===== config.mk =====
export PLATFORM = asap7
export DESIGN_NAME = wb_stage
export DESIGN_NICKNAME = d
export VERILOG_FILES = /design/src/rtl/wb_stage.sv
export SDC_FILE = /design/constraint.sdc
export NUM_CORES = 1
export LEC_CHECK = 0
export BUFFER_PORTS_ARGS = -buffer_cell BUFx2_ASAP7_75t_R
export CAP_MARGIN = 20
export CORE_UTILIZATION = 49
export CORNER = BC
export CTS_BUF_LIST = BUFx16f_ASAP7_75t_R
export CTS_CLUSTER_SIZE = 40
export DETAILED_ROUTE_END_ITERATION = 8
export PLACE_DENSITY = 0.78
export SLEW_MARGIN = 5
export SYNTH_ARGS = -nofsm -noshare
export SYNTH_HDL_FRONTEND = slang
export SYNTH_SLANG_ARGS = --single-unit

===== constraint.sdc =====
# times in ps, capacitances in fF
create_clock -name clk_i -period 235 [get_ports clk_i]
set_input_delay 11.75 -clock clk_i [delete_from_list [all_inputs] [get_ports clk_i]]
set_output_delay 11.75 -clock clk_i [all_outputs]
set_load 0.5 [all_outputs]

===== src/rtl/wb_stage.sv =====
// rtl/wb_stage.sv - writeback stage: WB register, load formatting, register file write port (optional macro WB_INSTRET_EN adds instret_o)
module wb_stage #(
    parameter logic [31:0] RESET_PC = 32'h0000_0000
) (
    input  logic        clk_i,
    input  logic        rst_i,
    input  logic        stall_i,
    input  logic        flush_i,
    input  logic        mem_valid_i,
    input  logic [31:0] mem_pc_i,
    input  logic        mem_rd_wren_i,
    input  logic [4:0]  mem_rd_addr_i,
    input  logic [1:0]  mem_wb_sel_i,
    input  logic [31:0] mem_alu_data_i,
    input  logic [31:0] mem_ld_data_i,
    input  logic [2:0]  mem_ld_funct3_i,
    input  logic [1:0]  mem_addr_lo_i,
    output logic        rd_wren,
    output logic [4:0]  rd_addr,
    output logic [31:0] rd_data,
    output logic        wb_valid_o,
    output logic [31:0] wb_pc_o
`ifdef WB_INSTRET_EN
    , output logic [63:0] instret_o
`endif
);

    typedef enum logic {
        EMPTY = 1'b0,
        HOLD  = 1'b1
    } wb_state_t;

    wb_state_t   state_q, state_d;
    logic [31:0] pc_q;
    logic        rd_wren_q;
    logic [4:0]  rd_addr_q;
    logic [1:0]  wb_sel_q;
    logic [31:0] alu_data_q;
    logic [31:0] ld_data_q;
    logic [2:0]  funct3_q;
    logic [1:0]  addr_lo_q;
    logic [31:0] ld_fmt;
    logic [7:0]  ld_byte;
    logic [15:0] ld_half;
    logic        capture;

    // Flush beats stall; reset is handled separately and beats both.
    assign capture = !flush_i && !stall_i;

    // State register: EMPTY holds a bubble, HOLD a real instruction.
    always_ff @(posedge clk_i) begin
        if (rst_i) begin
            state_q <= EMPTY;
        end else begin
            state_q <= state_d;
        end
    end

    // Next-state: flush empties, stall holds, capture follows mem_valid_i.
    always_comb begin
        state_d = state_q;
        if (flush_i) begin
            state_d = EMPTY;
        end else if (!stall_i) begin
            state_d = mem_valid_i ? HOLD : EMPTY;
        end
    end

    // Payload fields; a flushed entry keeps stale payload since valid is cleared.
    always_ff @(posedge clk_i) begin
        if (rst_i) begin
            pc_q       <= RESET_PC;
            rd_wren_q  <= 1'b0;
            rd_addr_q  <= 5'd0;
            wb_sel_q   <= 2'd0;
            alu_data_q <= 32'd0;
            ld_data_q  <= 32'd0;
            funct3_q   <= 3'd0;
            addr_lo_q  <= 2'd0;
        end else if (capture) begin
            pc_q       <= mem_pc_i;
            rd_wren_q  <= mem_rd_wren_i;
            rd_addr_q  <= mem_rd_addr_i;
            wb_sel_q   <= mem_wb_sel_i;
            alu_data_q <= mem_alu_data_i;
            ld_data_q  <= mem_ld_data_i;
            funct3_q   <= mem_ld_funct3_i;
            addr_lo_q  <= mem_addr_lo_i;
        end
    end

    // Lane extraction and sign/zero extension of the loaded word.
    always_comb begin
        ld_byte = ld_data_q[7:0];
        case (addr_lo_q)
            2'd0: ld_byte = ld_data_q[7:0];
            2'd1: ld_byte = ld_data_q[15:8];
            2'd2: ld_byte = ld_data_q[23:16];
            2'd3: ld_byte = ld_data_q[31:24];
            default: ld_byte = ld_data_q[7:0];
        endcase
        ld_half = addr_lo_q[1] ? ld_data_q[31:16] : ld_data_q[15:0];
        ld_fmt  = ld_data_q;
        case (funct3_q)
            3'b000: ld_fmt = {{24{ld_byte[7]}}, ld_byte};
            3'b100: ld_fmt = {24'd0, ld_byte};
            3'b001: ld_fmt = {{16{ld_half[15]}}, ld_half};
            3'b101: ld_fmt = {16'd0, ld_half};
            default: ld_fmt = ld_data_q;
        endcase
    end

    // Writeback source select; PC+4 wraps naturally at 32 bits.
    always_comb begin
        rd_data = alu_data_q;
        case (wb_sel_q)
            2'b01: rd_data = ld_fmt;
            2'b10: rd_data = pc_q + 32'd4;
            default: rd_data = alu_data_q;
        endcase
    end

    // x0 must never be written: the register file bypasses writes to its read ports.
    assign rd_wren    = (state_q == HOLD) && rd_wren_q && (rd_addr_q != 5'd0);
    assign rd_addr    = rd_addr_q;
    assign wb_valid_o = (state_q == HOLD);
    assign wb_pc_o    = pc_q;

`ifdef WB_INSTRET_EN
    logic [63:0] instret_q;

    // Retire counter: counts only edges that capture a valid instruction.
    always_ff @(posedge clk_i) begin
        if (rst_i) begin
            instret_q <= 64'd0;
        end else if (capture && mem_valid_i) begin
            instret_q <= instret_q + 64'd1;
        end
    end

    assign instret_o = instret_q;
`endif

endmodule

After elaboration in Yosys (flattened, before gate mapping)
Cells that the tools add are included.
{"block": "op_classes", "addsub": 1, "n_eq_ne": 8, "n_mux": 5, "reduce_logical": 9}
{"cell": "case mux 32 bit (4 select lines)", "n": 1}
{"cell": "case mux 32 bit (2 select lines)", "n": 1}
{"cell": "adder 32 x 3 -> 32 bit (second input constant)", "n": 1}
{"cell": "case mux 8 bit (4 select lines)", "n": 1}
{"cell": "2-to-1 mux 16 bit", "n": 1}
{"cell": "equality test 2 bit (second input constant)", "n": 3}
{"cell": "equality test 3 bit (second input constant)", "n": 2}
{"cell": "nonzero test 5 bit", "n": 1}
{"cell": "equality test 2 x 1 -> 1 bit (second input constant)", "n": 2}
{"cell": "equality test 3 x 1 -> 1 bit (second input constant)", "n": 1}
{"cell": "logical AND 1 bit", "n": 3}
{"cell": "logical NOT 3 bit", "n": 1}
{"cell": "logical NOT 1 bit", "n": 2}
{"cell": "logical NOT 2 bit", "n": 1}
{"cell": "OR reduction 2 bit", "n": 1}
{"cell": "2-to-1 mux 1 bit", "n": 1}
{"block": "totals", "reg_bits": 110, "input_bits": 114, "out_inout_bits": 71, "wordCells": 32}

Longest topological paths before layout
Gate-level depths: netlist of the first run.
{"block": "logic_depth", "depth_word": 4, "depth_mapped": 7, "depth_no_buf": 5}

Least setup slack after synthesis of the first run
Ideal clock, no wire load.
{"block": "synth_timing", "path_kind": "flip-flop to output port", "startpoint": "register pc_q[2] (netlist: wb_pc_o[2])", "endpoint": "output rd_data[21]", "arrival_time_ps": 225.3, "required_ps": 223.2, "path_slack_ps": -2.1, "stages_incl_launch_ff": 8, "path_buffers": 2, "cell_sequence": "DFFHQNx1 OR4x1 BUFx3 OR5x1 BUFx6f OR4x1 XNOR2x1 AO222x2"}
{"block": "synth_via", "elab_chain_cells": 2}
{"element": "start, declared", "line_no": "34", "rtl": "logic [31:0] pc_q;"}
{"element": "start signal, assigned", "line_no": "81", "rtl": "pc_q <= mem_pc_i;"}
{"element": "adder 32 x 3 -> 32 bit", "line_no": "118", "rtl": "2'b10: rd_data = pc_q + 32'd4;"}
{"element": "case mux 32 bit (2 select lines)", "line_no": "116", "rtl": "case (wb_sel_q)"}
{"element": "end, declared", "line_no": "20", "rtl": "output logic [31:0] rd_data,"}
No other way between the ends.

Worst setup path after layout of the first run
{"block": "layout_timing", "startpoint": "register pc_q[2] (netlist: wb_pc_o[2])", "endpoint": "output rd_data[27]"}
The elaborated chain is that of the path after synthesis.

==> results of run 1 <==
power breakdown:
group,leakage (nW),total [mW],switching (mW),internal [mW]
registers,17.9,0.817,0.0515,0.766
logic,61.7,0.530,0.224,0.307
clock network,3.44,0.668,0.274,0.394
worst max-delay path by stage:
stage / slack [ps] / end / cells after the start
after detailed placement: -2 / rd_data[27] / 6
after floorplan: -2 / rd_data[21] / 7
after CTS: -33 / rd_data[27] / 6
final: -34 / rd_data[27] / 6
after global routing: -37 / rd_data[27] / 6
after global placement: 1 / rd_data[27] / 6
worst max-delay path, cell delays in order (launching register included):
cell      delay [ps]
DFFHQNx1          38
OR4x1             34
OR5x2             48
OR3x2             35
OA21x2            19
AO222x2           27
BUFx3             13
flip-flops by register name (all words and copies together), names as in the netlist:
name and cells:
wb_pc_o 32, funct3_q 3, rd_wren_q 1, wb_valid_o 1, addr_lo_q 2, ld_data_q 32, alu_data_q 32, rd_addr 5
wb_sel_q 2
logic make-up after synthesis:
logic type	Yosys count	share of synthesized area [%]
AO/OA/AOI/OAI	251	31.8
flip-flops	110	34.5
AND/OR/NAND/NOR	241	23.1
XOR/XNOR	9	1.58
buffers and inverters	143	8.94
final cells by class:
cell class	instances	area [um^2]
Fill cell	926	60.7
Multi-Input combinational cell	502	52.9
Sequential cell	110	32.1
Timing Repair Buffer	376	29.7
Inverter	76	3.38
Clock buffer	10	3.21
Tap cell	100	2.92
Clock inverter	4	0.277
placed cells by master, fill, tap and decap left out, types with 4 or more instances in the layout:
| master | count |
|---|---|
| OAI22x1 | 11 |
| BUFx6f | 10 |
| AO21x1 | 31 |
| INVx1 | 73 |
| OR5x1 | 4 |
| XNOR2x2 | 6 |
| AO222x2 | 15 |
| BUFx3 | 93 |
| INVx2 | 5 |
| NAND2x1 | 121 |
| BUFx2 | 271 |
| AND2x2 | 20 |
| OR2x2 | 11 |
| NOR2x1 | 22 |
| OAI21x1 | 20 |
| OA211x2 | 116 |
| OA21x2 | 30 |
| DFFHQNx1 | 107 |
| BUFx16f | 10 |
| AO32x1 | 5 |
| AND3x1 | 7 |
| OR3x1 | 35 |
| AO221x1 | 13 |
| OR4x1 | 13 |
| AOI21x1 | 8 |
repair_timing:
action	in CTS	in global routing
hold buffers	111	0
gates cloned	3	1
setup endpoints to repair	32	28
endpoints found under the hold margin	110	0
pin swaps	22	9
gates resized for setup	40	6
setup buffers	11	9
per-stage QoR:
step	setup TNS [ps]	total power, mW
floorplan	-3.38	1.15
global placement	0	1.29
detailed placement	-2.10	1.30
CTS	-484	2.00
global route	-714	2.06
finish	-631	2.02
per-layer routing:
metal	GRT usage, %	wire [um]
M3	24.4	1240
M6	0	0
M2	28.1	924
M4	2.88	276
M5	3.57	118
M7	0	0
==> run_results.csv, run 1 <==
group,metric,value,unit
detailed_routing,vias,8661,
logic_synthesis,synthTopCellsByCount,"NAND2x1 (122), OA211x2 (116), DFFHQNx1 (110)",
sta,drv_slew,0,
detailed_routing,drt_wl_total,2560,um
setup_path,crit_path_end_kind,"output port",
sta,fin_crit_sh,114,%
cells_and_area,drive_gt1_share,55.9,%
global_route,grt_max_degree,43,
power_and_ir_drop,p_per_area,16200,nW/um^2
cells_and_area,area_growth,34.0,%
global_route,grt_pass1_wl,3830,um
place,portBuffers,184,
setup_path,reg2reg_depth,3,
floorplanning,die_x,15.8,um
cells_and_area,diodes,0,
sta,max_slew_margin,71.2,%
global_route,grt_remaining_overflow,0,
detailed_routing,postRouteAntennaNets,0,
sta,hold_violations,0,
logic_synthesis,syn-num-nets,868,
sta,fin_ws,-33.6,ps
logic_synthesis,syn_area_per_cell,0.123,um^2
sta,fmax,3.72,GHz
logic_synthesis,ys_seq_area_share,34.5,%
status,status,"finished, violations left",
sta,setup_viol,25,
sta,fin_crit,269,ps
place,dp_slack,-2.10,ps
sta,rsz0062_at_grt,"true",
detailed_routing,routedWlPerCell,2.17,um
cells_and_area,fin_nets,1189,
worst_hold_path,worstHoldPathCells,3,
floorplanning,die-area,249,um^2
floorplanning,rows,50,
detailed_routing,drtIter0Drc,300,
setup_path,critPathArrivalTime,257,ps
cells_and_area,stdcell_count,1178,
clock_tree,clk_path_buf_depth,2,
place,place_congestion,0.580,
logic_synthesis,ys_warn_count,1,
place,place_inst,1030,
detailed_routing,vias_per_cell,7.35,
logic_synthesis,netlist.area_leader.share,34.5,%
detailed_routing,drc,0,
setup_path,rr_startpoint,"funct3_q[1]",
floorplanning,start_util,50.2,%
setup_path,cp-startpoint,"wb_pc_o[2]",
sta,whs,4.46,ps
clock_tree,cts-htree-levels,3,
place,placed_area,110,um^2
worst_hold_path,holdPathEnd,"alu_data_q[0]",
clock_tree,cts-root-buf,"BUFx16f",
logic_synthesis,yosys_register_bits,110,
setup_path,start_kind,"flip-flop",
global_route,grt.total_usage,12.1,%
floorplanning,coreArea,185,um^2
cells_and_area,utilization,67.2,%
logic_synthesis,yosysMostFrequentCell,"NAND2x1",
floorplanning,io_pins,185,
setup_path,path_class,"flip-flop to output port",
logic_synthesis,synth_area_leaders,"DFFHQNx1 (35%), OA211x2 (15%), NAND2x1 (11%)",
worst_hold_path,hp-class,"primary input to flip-flop",
logic_synthesis,async_reset_ff_share,0,%
status,violations,"setup timing",
clock_tree,clkTransAtPathRegs,11,ps
worst_hold_path,hp-start,"mem_alu_data_i[0]",
clock_tree,tritoncts,"done",
detailed_routing,dr.pass1.iters,4,
power_and_ir_drop,p_leak,83.1,nW
clock_tree,cts_buffers,9,
setup_path,cp_data_required_time,223,ps
power_and_ir_drop,peakVddDrop,6.20,mV
setup_path,cp_max_fo,5,
floorplanning,die_h,15.8,um
clock_tree,clkSinkCount,110,
logic_synthesis,yosysTopAreaCell,"DFFHQNx1",
clock_tree,insertion_delay,38,ps
logic_synthesis,synth_area,92.9,um^2
setup_path,reg2reg_to,"funct3_q[1]",
setup_path,r2r_slack,118,ps
logic_synthesis,synth_cell_types,30,
logic_synthesis,synthFlopType,"DFFHQNx1",
cells_and_area,final_area,125,um^2
global_route,grt_pass1_vias,7609,
sta,tightest_slew,92.0,ps
sta,finalClockSkew,0,ps
job,maxCapViolations,0,
place,dp_hpwl,1830,um
logic_synthesis,synthCells,754,
Power figures use the tool's default switching activity.
==> inputs of run 2 (changes only) <==
Settings changed: CORE_UTILIZATION 49 to 40, CTS_CLUSTER_DIAMETER set to 10, PLACE_DENSITY 0.78 to 0.66.
==> run_results.csv, run 2 (synthesized netlist as in run 1, its figures left out) <==
group,metric,value,unit
global_route,grt_pass1_vias,7759,
detailed_routing,routedWlPerCell,2.18,um
clock_tree,clkTransAtPathRegs,15,ps
setup_path,cp_data_required_time,223,ps
worst_hold_path,hp-class,"primary input to flip-flop",
place,portBuffers,184,
clock_tree,clkSinkCount,110,
global_route,grt_remaining_overflow,0,
sta,fin_crit_sh,116,%
setup_path,cp_max_fo,9,
detailed_routing,drt_wl_total,2590,um
cells_and_area,drive_gt1_share,56.1,%
setup_path,r2r_slack,84,ps
setup_path,path_class,"flip-flop to output port",
clock_tree,tritoncts,"done",
detailed_routing,wl_m4,186,um
status,status,"finished, violations left",
setup_path,cp-startpoint,"wb_pc_o[8]",
cells_and_area,final_common_cell,"BUFx2",
detailed_routing,postRouteAntennaNets,0,
setup_path,reg2reg_to,"addr_lo_q[1]",
cells_and_area,regArea,32.1,um^2
detailed_routing,vias_per_cell,7.06,
place,place_inst,1039,
setup_path,start_kind,"flip-flop",
sta,drv_slew,0,
power_and_ir_drop,p_per_area,16000,nW/um^2
cells_and_area,diodes,0,
global_route,grt_max_degree,61,
sta,fmax,3.68,GHz
cells_and_area,multiInputGateArea,53.0,um^2
clock_tree,cts_buffers,9,
floorplanning,coreArea,229,um^2
sta,fin_crit,272,ps
job,maxCapViolations,0,
floorplanning,die-area,297,um^2
cells_and_area,layout_common_cells,"BUFx2 (268), NAND2x1 (120), OA211x2 (116), DFFHQNx1 (106), BUFx3 (89)",
floorplanning,die_h,17.2,um
sta,tightest_slew,92.3,ps
clock_tree,insertion_delay,40,ps
global_route,grt.total_usage,10.4,%
floorplanning,io_pins,185,
setup_path,rr_startpoint,"addr_lo_q[1]",
status,violations,"setup timing",
setup_path,crit_path_end_kind,"output port",
cells_and_area,stdcell_count,1187,
floorplanning,rows,56,
place,placed_area,110,um^2
floorplanning,start_util,40.5,%
place,dp_hpwl,1910,um
clock_tree,cts-root-buf,"BUFx16f",
clock_tree,cts-htree-levels,3,
detailed_routing,drtIter0Drc,231,
sta,setup_viol,32,
detailed_routing,wirelength_m2,1070,um
global_route,grt_pass1_wl,3980,um
sta,hold_violations,0,
cells_and_area,final_area,125,um^2
power_and_ir_drop,p_leak,83.0,nW
sta,rsz0062_at_grt,"true",
place,place_congestion,0.594,
power_and_ir_drop,peakVddDrop,7.79,mV
cells_and_area,fin_nets,1184,
worst_hold_path,worstHoldPathCells,3,
sta,max_slew_margin,71.2,%
detailed_routing,vias,8380,
floorplanning,die_x,17.2,um
sta,fin_setup_tns,-580,ps
cells_and_area,area_growth,34.1,%
sta,finalClockSkew,0,ps
setup_path,crit_path_end,"rd_data[27]",
detailed_routing,drc,0,
cells_and_area,fill_cells,1261,
detailed_routing,routed-wl-m3,1230,um
setup_path,critPathArrivalTime,260,ps
detailed_routing,dr.pass1.iters,4,
sta,fin_ws,-37.0,ps
setup_path,reg2reg_depth,6,
clock_tree,clk_path_buf_depth,2,
-- run 2: worst min path at each step --
| stage | start | to | slack, ps |
|---|---|---|---|
| 2_1_floorplan | stall_i | wb_valid_o | 22 |
| 6_report | mem_ld_data_i[24] | ld_data_q[24] | 2 |
| 5_1_grt | mem_pc_i[1] | wb_pc_o[1] | 1 |
| 3_5_place_dp | mem_alu_data_i[0] | alu_data_q[0] | 34 |
| 4_1_cts | mem_alu_data_i[0] | alu_data_q[0] | 1 |
| 3_3_place_gp | mem_ld_data_i[14] | ld_data_q[14] | 34 |
-- run 2: area by class of cell --
| class | instances | share of cell area [%] |
|---|---|---|
| multi-input cells | 501 | 42.5 |
| clock inverters | 7 | 0.410 |
| repair buffers | 372 | 23.6 |
| well taps | 112 | 2.62 |
| clock buffers | 9 | 2.32 |
| flip-flops and latches | 110 | 25.8 |
| inverters | 76 | 2.70 |
-- run 2: layer usage --
layer / vias up / share of wire (%) / track usage [%]
M1: 3300 / - / -
M4: 127 / 7.2 / 2.07
M7: - / 0 / 0
M3: 519 / 47 / 20.2
M6: 0 / 0 / 0
M2: 4434 / 41 / 25.2
M5: 0 / 4.1 / 3.07
-- run 2: worst max-delay path, cell delays in order, from the launching register on --
cell and delay [ps]:
DFFHQNx1 38, OR4x1 31, OR5x1 37, BUFx6f 17, OR3x2 32, OA21x2 21, AO222x2 28, BUFx3 13
-- run 2: stage by stage --
stage | util [%] | hold slack, ps | power [mW] | setup slack, ps
3_3_place_gp | 47.9 | 34.1 | 1.30 | 1.26
6_report | 54.3 | 2.11 | 2.00 | -37.0
5_1_grt | 54.3 | 1.02 | 2.05 | -43.5
4_1_cts | 53.9 | 1.38 | 1.99 | -37.6
3_5_place_dp | 47.9 | 34.2 | 1.30 | -0.264
2_1_floorplan | - | 22.5 | 1.15 | -1.71
-- run 2: repair_timing --
action,in CTS,in global routing
pin swaps,15,15
setup buffers,13,6
setup endpoints to repair,29,32
hold buffers,111,0
hold endpoints to repair,110,0
resized for setup,44,13
gates cloned,2,1
-- run 2: power breakdown --
part | internal, mW | total [mW] | switching (mW)
Clock | 0.362 | 0.650 | 0.287
Combinational | 0.310 | 0.533 | 0.222
Sequential | 0.764 | 0.816 | 0.0512
==> inputs of run 3 (changes only) <==
Settings changed: CORE_UTILIZATION 40 to 49, PLACE_DENSITY 0.66 to 0.78, SETUP_SLACK_MARGIN set to 20.0.
==> run_results.csv, run 3 (synthesized netlist as in run 1, its figures left out) <==
group,metric,value,unit
setup_path,reg2reg_to,"funct3_q[1]",
setup_path,cp_max_fo,7,
detailed_routing,vias,8598,
cells_and_area,final_common_cell,"BUFx2",
global_route,grt_max_degree,48,
detailed_routing,dr.pass1.iters,4,
clock_tree,clkSinkCount,110,
cells_and_area,area_growth,34.9,%
cells_and_area,fin_nets,1192,
floorplanning,io_pins,185,
detailed_routing,wirelength_m2,942,um
sta,fin_ws,-40.9,ps
worst_hold_path,hp-start,"mem_ld_data_i[14]",
sta,hold_violations,0,
place,place_congestion,0.575,
clock_tree,cts-root-buf,"BUFx16f",
sta,rsz0062_at_grt,"true",
setup_path,reg2reg_depth,4,
clock_tree,insertion_delay,37,ps
clock_tree,cts_buffers,9,
job,maxCapViolations,0,
sta,setup_viol,29,
cells_and_area,diodes,0,
place,placed_area,110,um^2
cells_and_area,layout_common_cells,"BUFx2 (264), NAND2x1 (121), OA211x2 (116), DFFHQNx1 (107), BUFx3 (96)",
sta,fin_crit_sh,117,%
cells_and_area,multiInputGateArea,52.9,um^2
cells_and_area,final_area,125,um^2
global_route,grt_pass1_vias,7761,
cells_and_area,utilization,67.7,%
sta,finalClockSkew,0,ps
sta,max_slew_margin,69.2,%
status,violations,"setup timing",
detailed_routing,drc,0,
clock_tree,tritoncts,"done",
detailed_routing,drtIter0Drc,249,
global_route,grt.total_usage,12.2,%
place,dp_hpwl,1820,um
power_and_ir_drop,peakVddDrop,5.70,mV
floorplanning,start_util,50.2,%
sta,drv_slew,0,
sta,fmax,3.63,GHz
detailed_routing,wl_m4,278,um
clock_tree,cts-htree-levels,3,
detailed_routing,routed-wl-m3,1210,um
floorplanning,die_x,15.8,um
detailed_routing,routedWlPerCell,2.16,um
setup_path,r2r_slack,101,ps
setup_path,critPathArrivalTime,264,ps
detailed_routing,postRouteAntennaNets,0,
power_and_ir_drop,p_leak,84.7,nW
setup_path,crit_path_end_kind,"output port",
setup_path,rr_startpoint,"funct3_q[1]",
floorplanning,die_h,15.8,um
status,status,"finished, violations left",
cells_and_area,fill_cells,961,
sta,fin_crit,276,ps
place,portBuffers,184,
detailed_routing,vias_per_cell,7.27,
place,place_inst,1031,
detailed_routing,drt_wl_total,2560,um
cells_and_area,regArea,32.1,um^2
worst_hold_path,holdPathEnd,"ld_data_q[14]",
worst_hold_path,worstHoldPathCells,3,
setup_path,cp_data_required_time,223,ps
power_and_ir_drop,p_per_area,16200,nW/um^2
floorplanning,die-area,249,um^2
sta,tightest_slew,98.7,ps
setup_path,start_kind,"flip-flop",
cells_and_area,stdcell_count,1183,
clock_tree,clk_path_buf_depth,2,
floorplanning,rows,50,
cells_and_area,drive_gt1_share,56.5,%
global_route,grt_pass1_wl,3890,um
clock_tree,clkTransAtPathRegs,13,ps
floorplanning,coreArea,185,um^2
setup_path,path_class,"flip-flop to output port",
worst_hold_path,hp-class,"primary input to flip-flop",
global_route,grt_remaining_overflow,0,
sta,fin_setup_tns,-648,ps
-- run 3: changes by cell type in the layout (fill, tap and decap cells not counted), sizes merged --
cell / previous run / this run
INV: 83 / 82
BUF: 381 / 390
-- run 3: cell type report --
cell class              count  area share, %
inverters                  76           2.70
repair buffers            380           24.3
multi-input cells         501           42.2
clock inverters             6          0.314
clock buffers              10           2.56
flip-flops and latches    110           25.6
well taps                 100           2.33
-- run 3: worst max path at each step --
stage,startpoint,to,slack (ps),cells past startpoint
after global routing,wb_pc_o[6],rd_data[25],-47,7
after global placement,wb_pc_o[2],rd_data[28],-2,7
after floorplan,wb_pc_o[2],rd_data[21],-2,7
after CTS,wb_pc_o[8],rd_data[25],-40,7
after detailed placement,wb_pc_o[2],rd_data[25],-4,7
final,wb_pc_o[6],rd_data[25],-41,7
-- run 3: layer usage --
metal | up-vias | share of wire, % | global-route usage [%]
M4 | 129 | 11 | 2.96
M6 | 0 | 0 | 0
M7 | - | 0 | 0
M3 | 619 | 47 | 24.1
M1 | 3315 | - | -
M5 | 0 | 4.8 | 3.88
M2 | 4535 | 37 | 28.6
-- run 3: critical path: stages, from the launching register on --
cell and delay [ps]:
DFFHQNx1 38, OR4x1 31, OR5x2 50, BUFx3 20, OR4x1 27, AND2x2 16
AO222x2 27, BUFx3 13
-- run 3: stage by stage --
stage / hold slack (ps) / worst slack (ps) / power (mW)
after global placement: 34.1 / -1.96 / 1.29
after detailed placement: 34.2 / -3.84 / 1.29
after floorplan: 22.5 / -1.71 / 1.15
final: 3.09 / -40.9 / 2.03
after CTS: 1.01 / -39.5 / 2.03
after global routing: 0.778 / -46.7 / 2.08
-- run 3: timing repair --
item	in CTS	in global routing
setup endpoints to repair	32	32
setup buffers	16	6
gates resized for setup	60	7
pin swaps	24	6
hold buffers	111	0
hold endpoints to repair	110	0
cloned	3	0
-- run 3: where the power goes --
part | switching [mW] | internal [mW] | leakage [nW] | total, mW
Combinational | 0.223 | 0.313 | 63.2 | 0.536
Sequential | 0.0529 | 0.765 | 17.9 | 0.818
Clock | 0.282 | 0.396 | 3.51 | 0.679
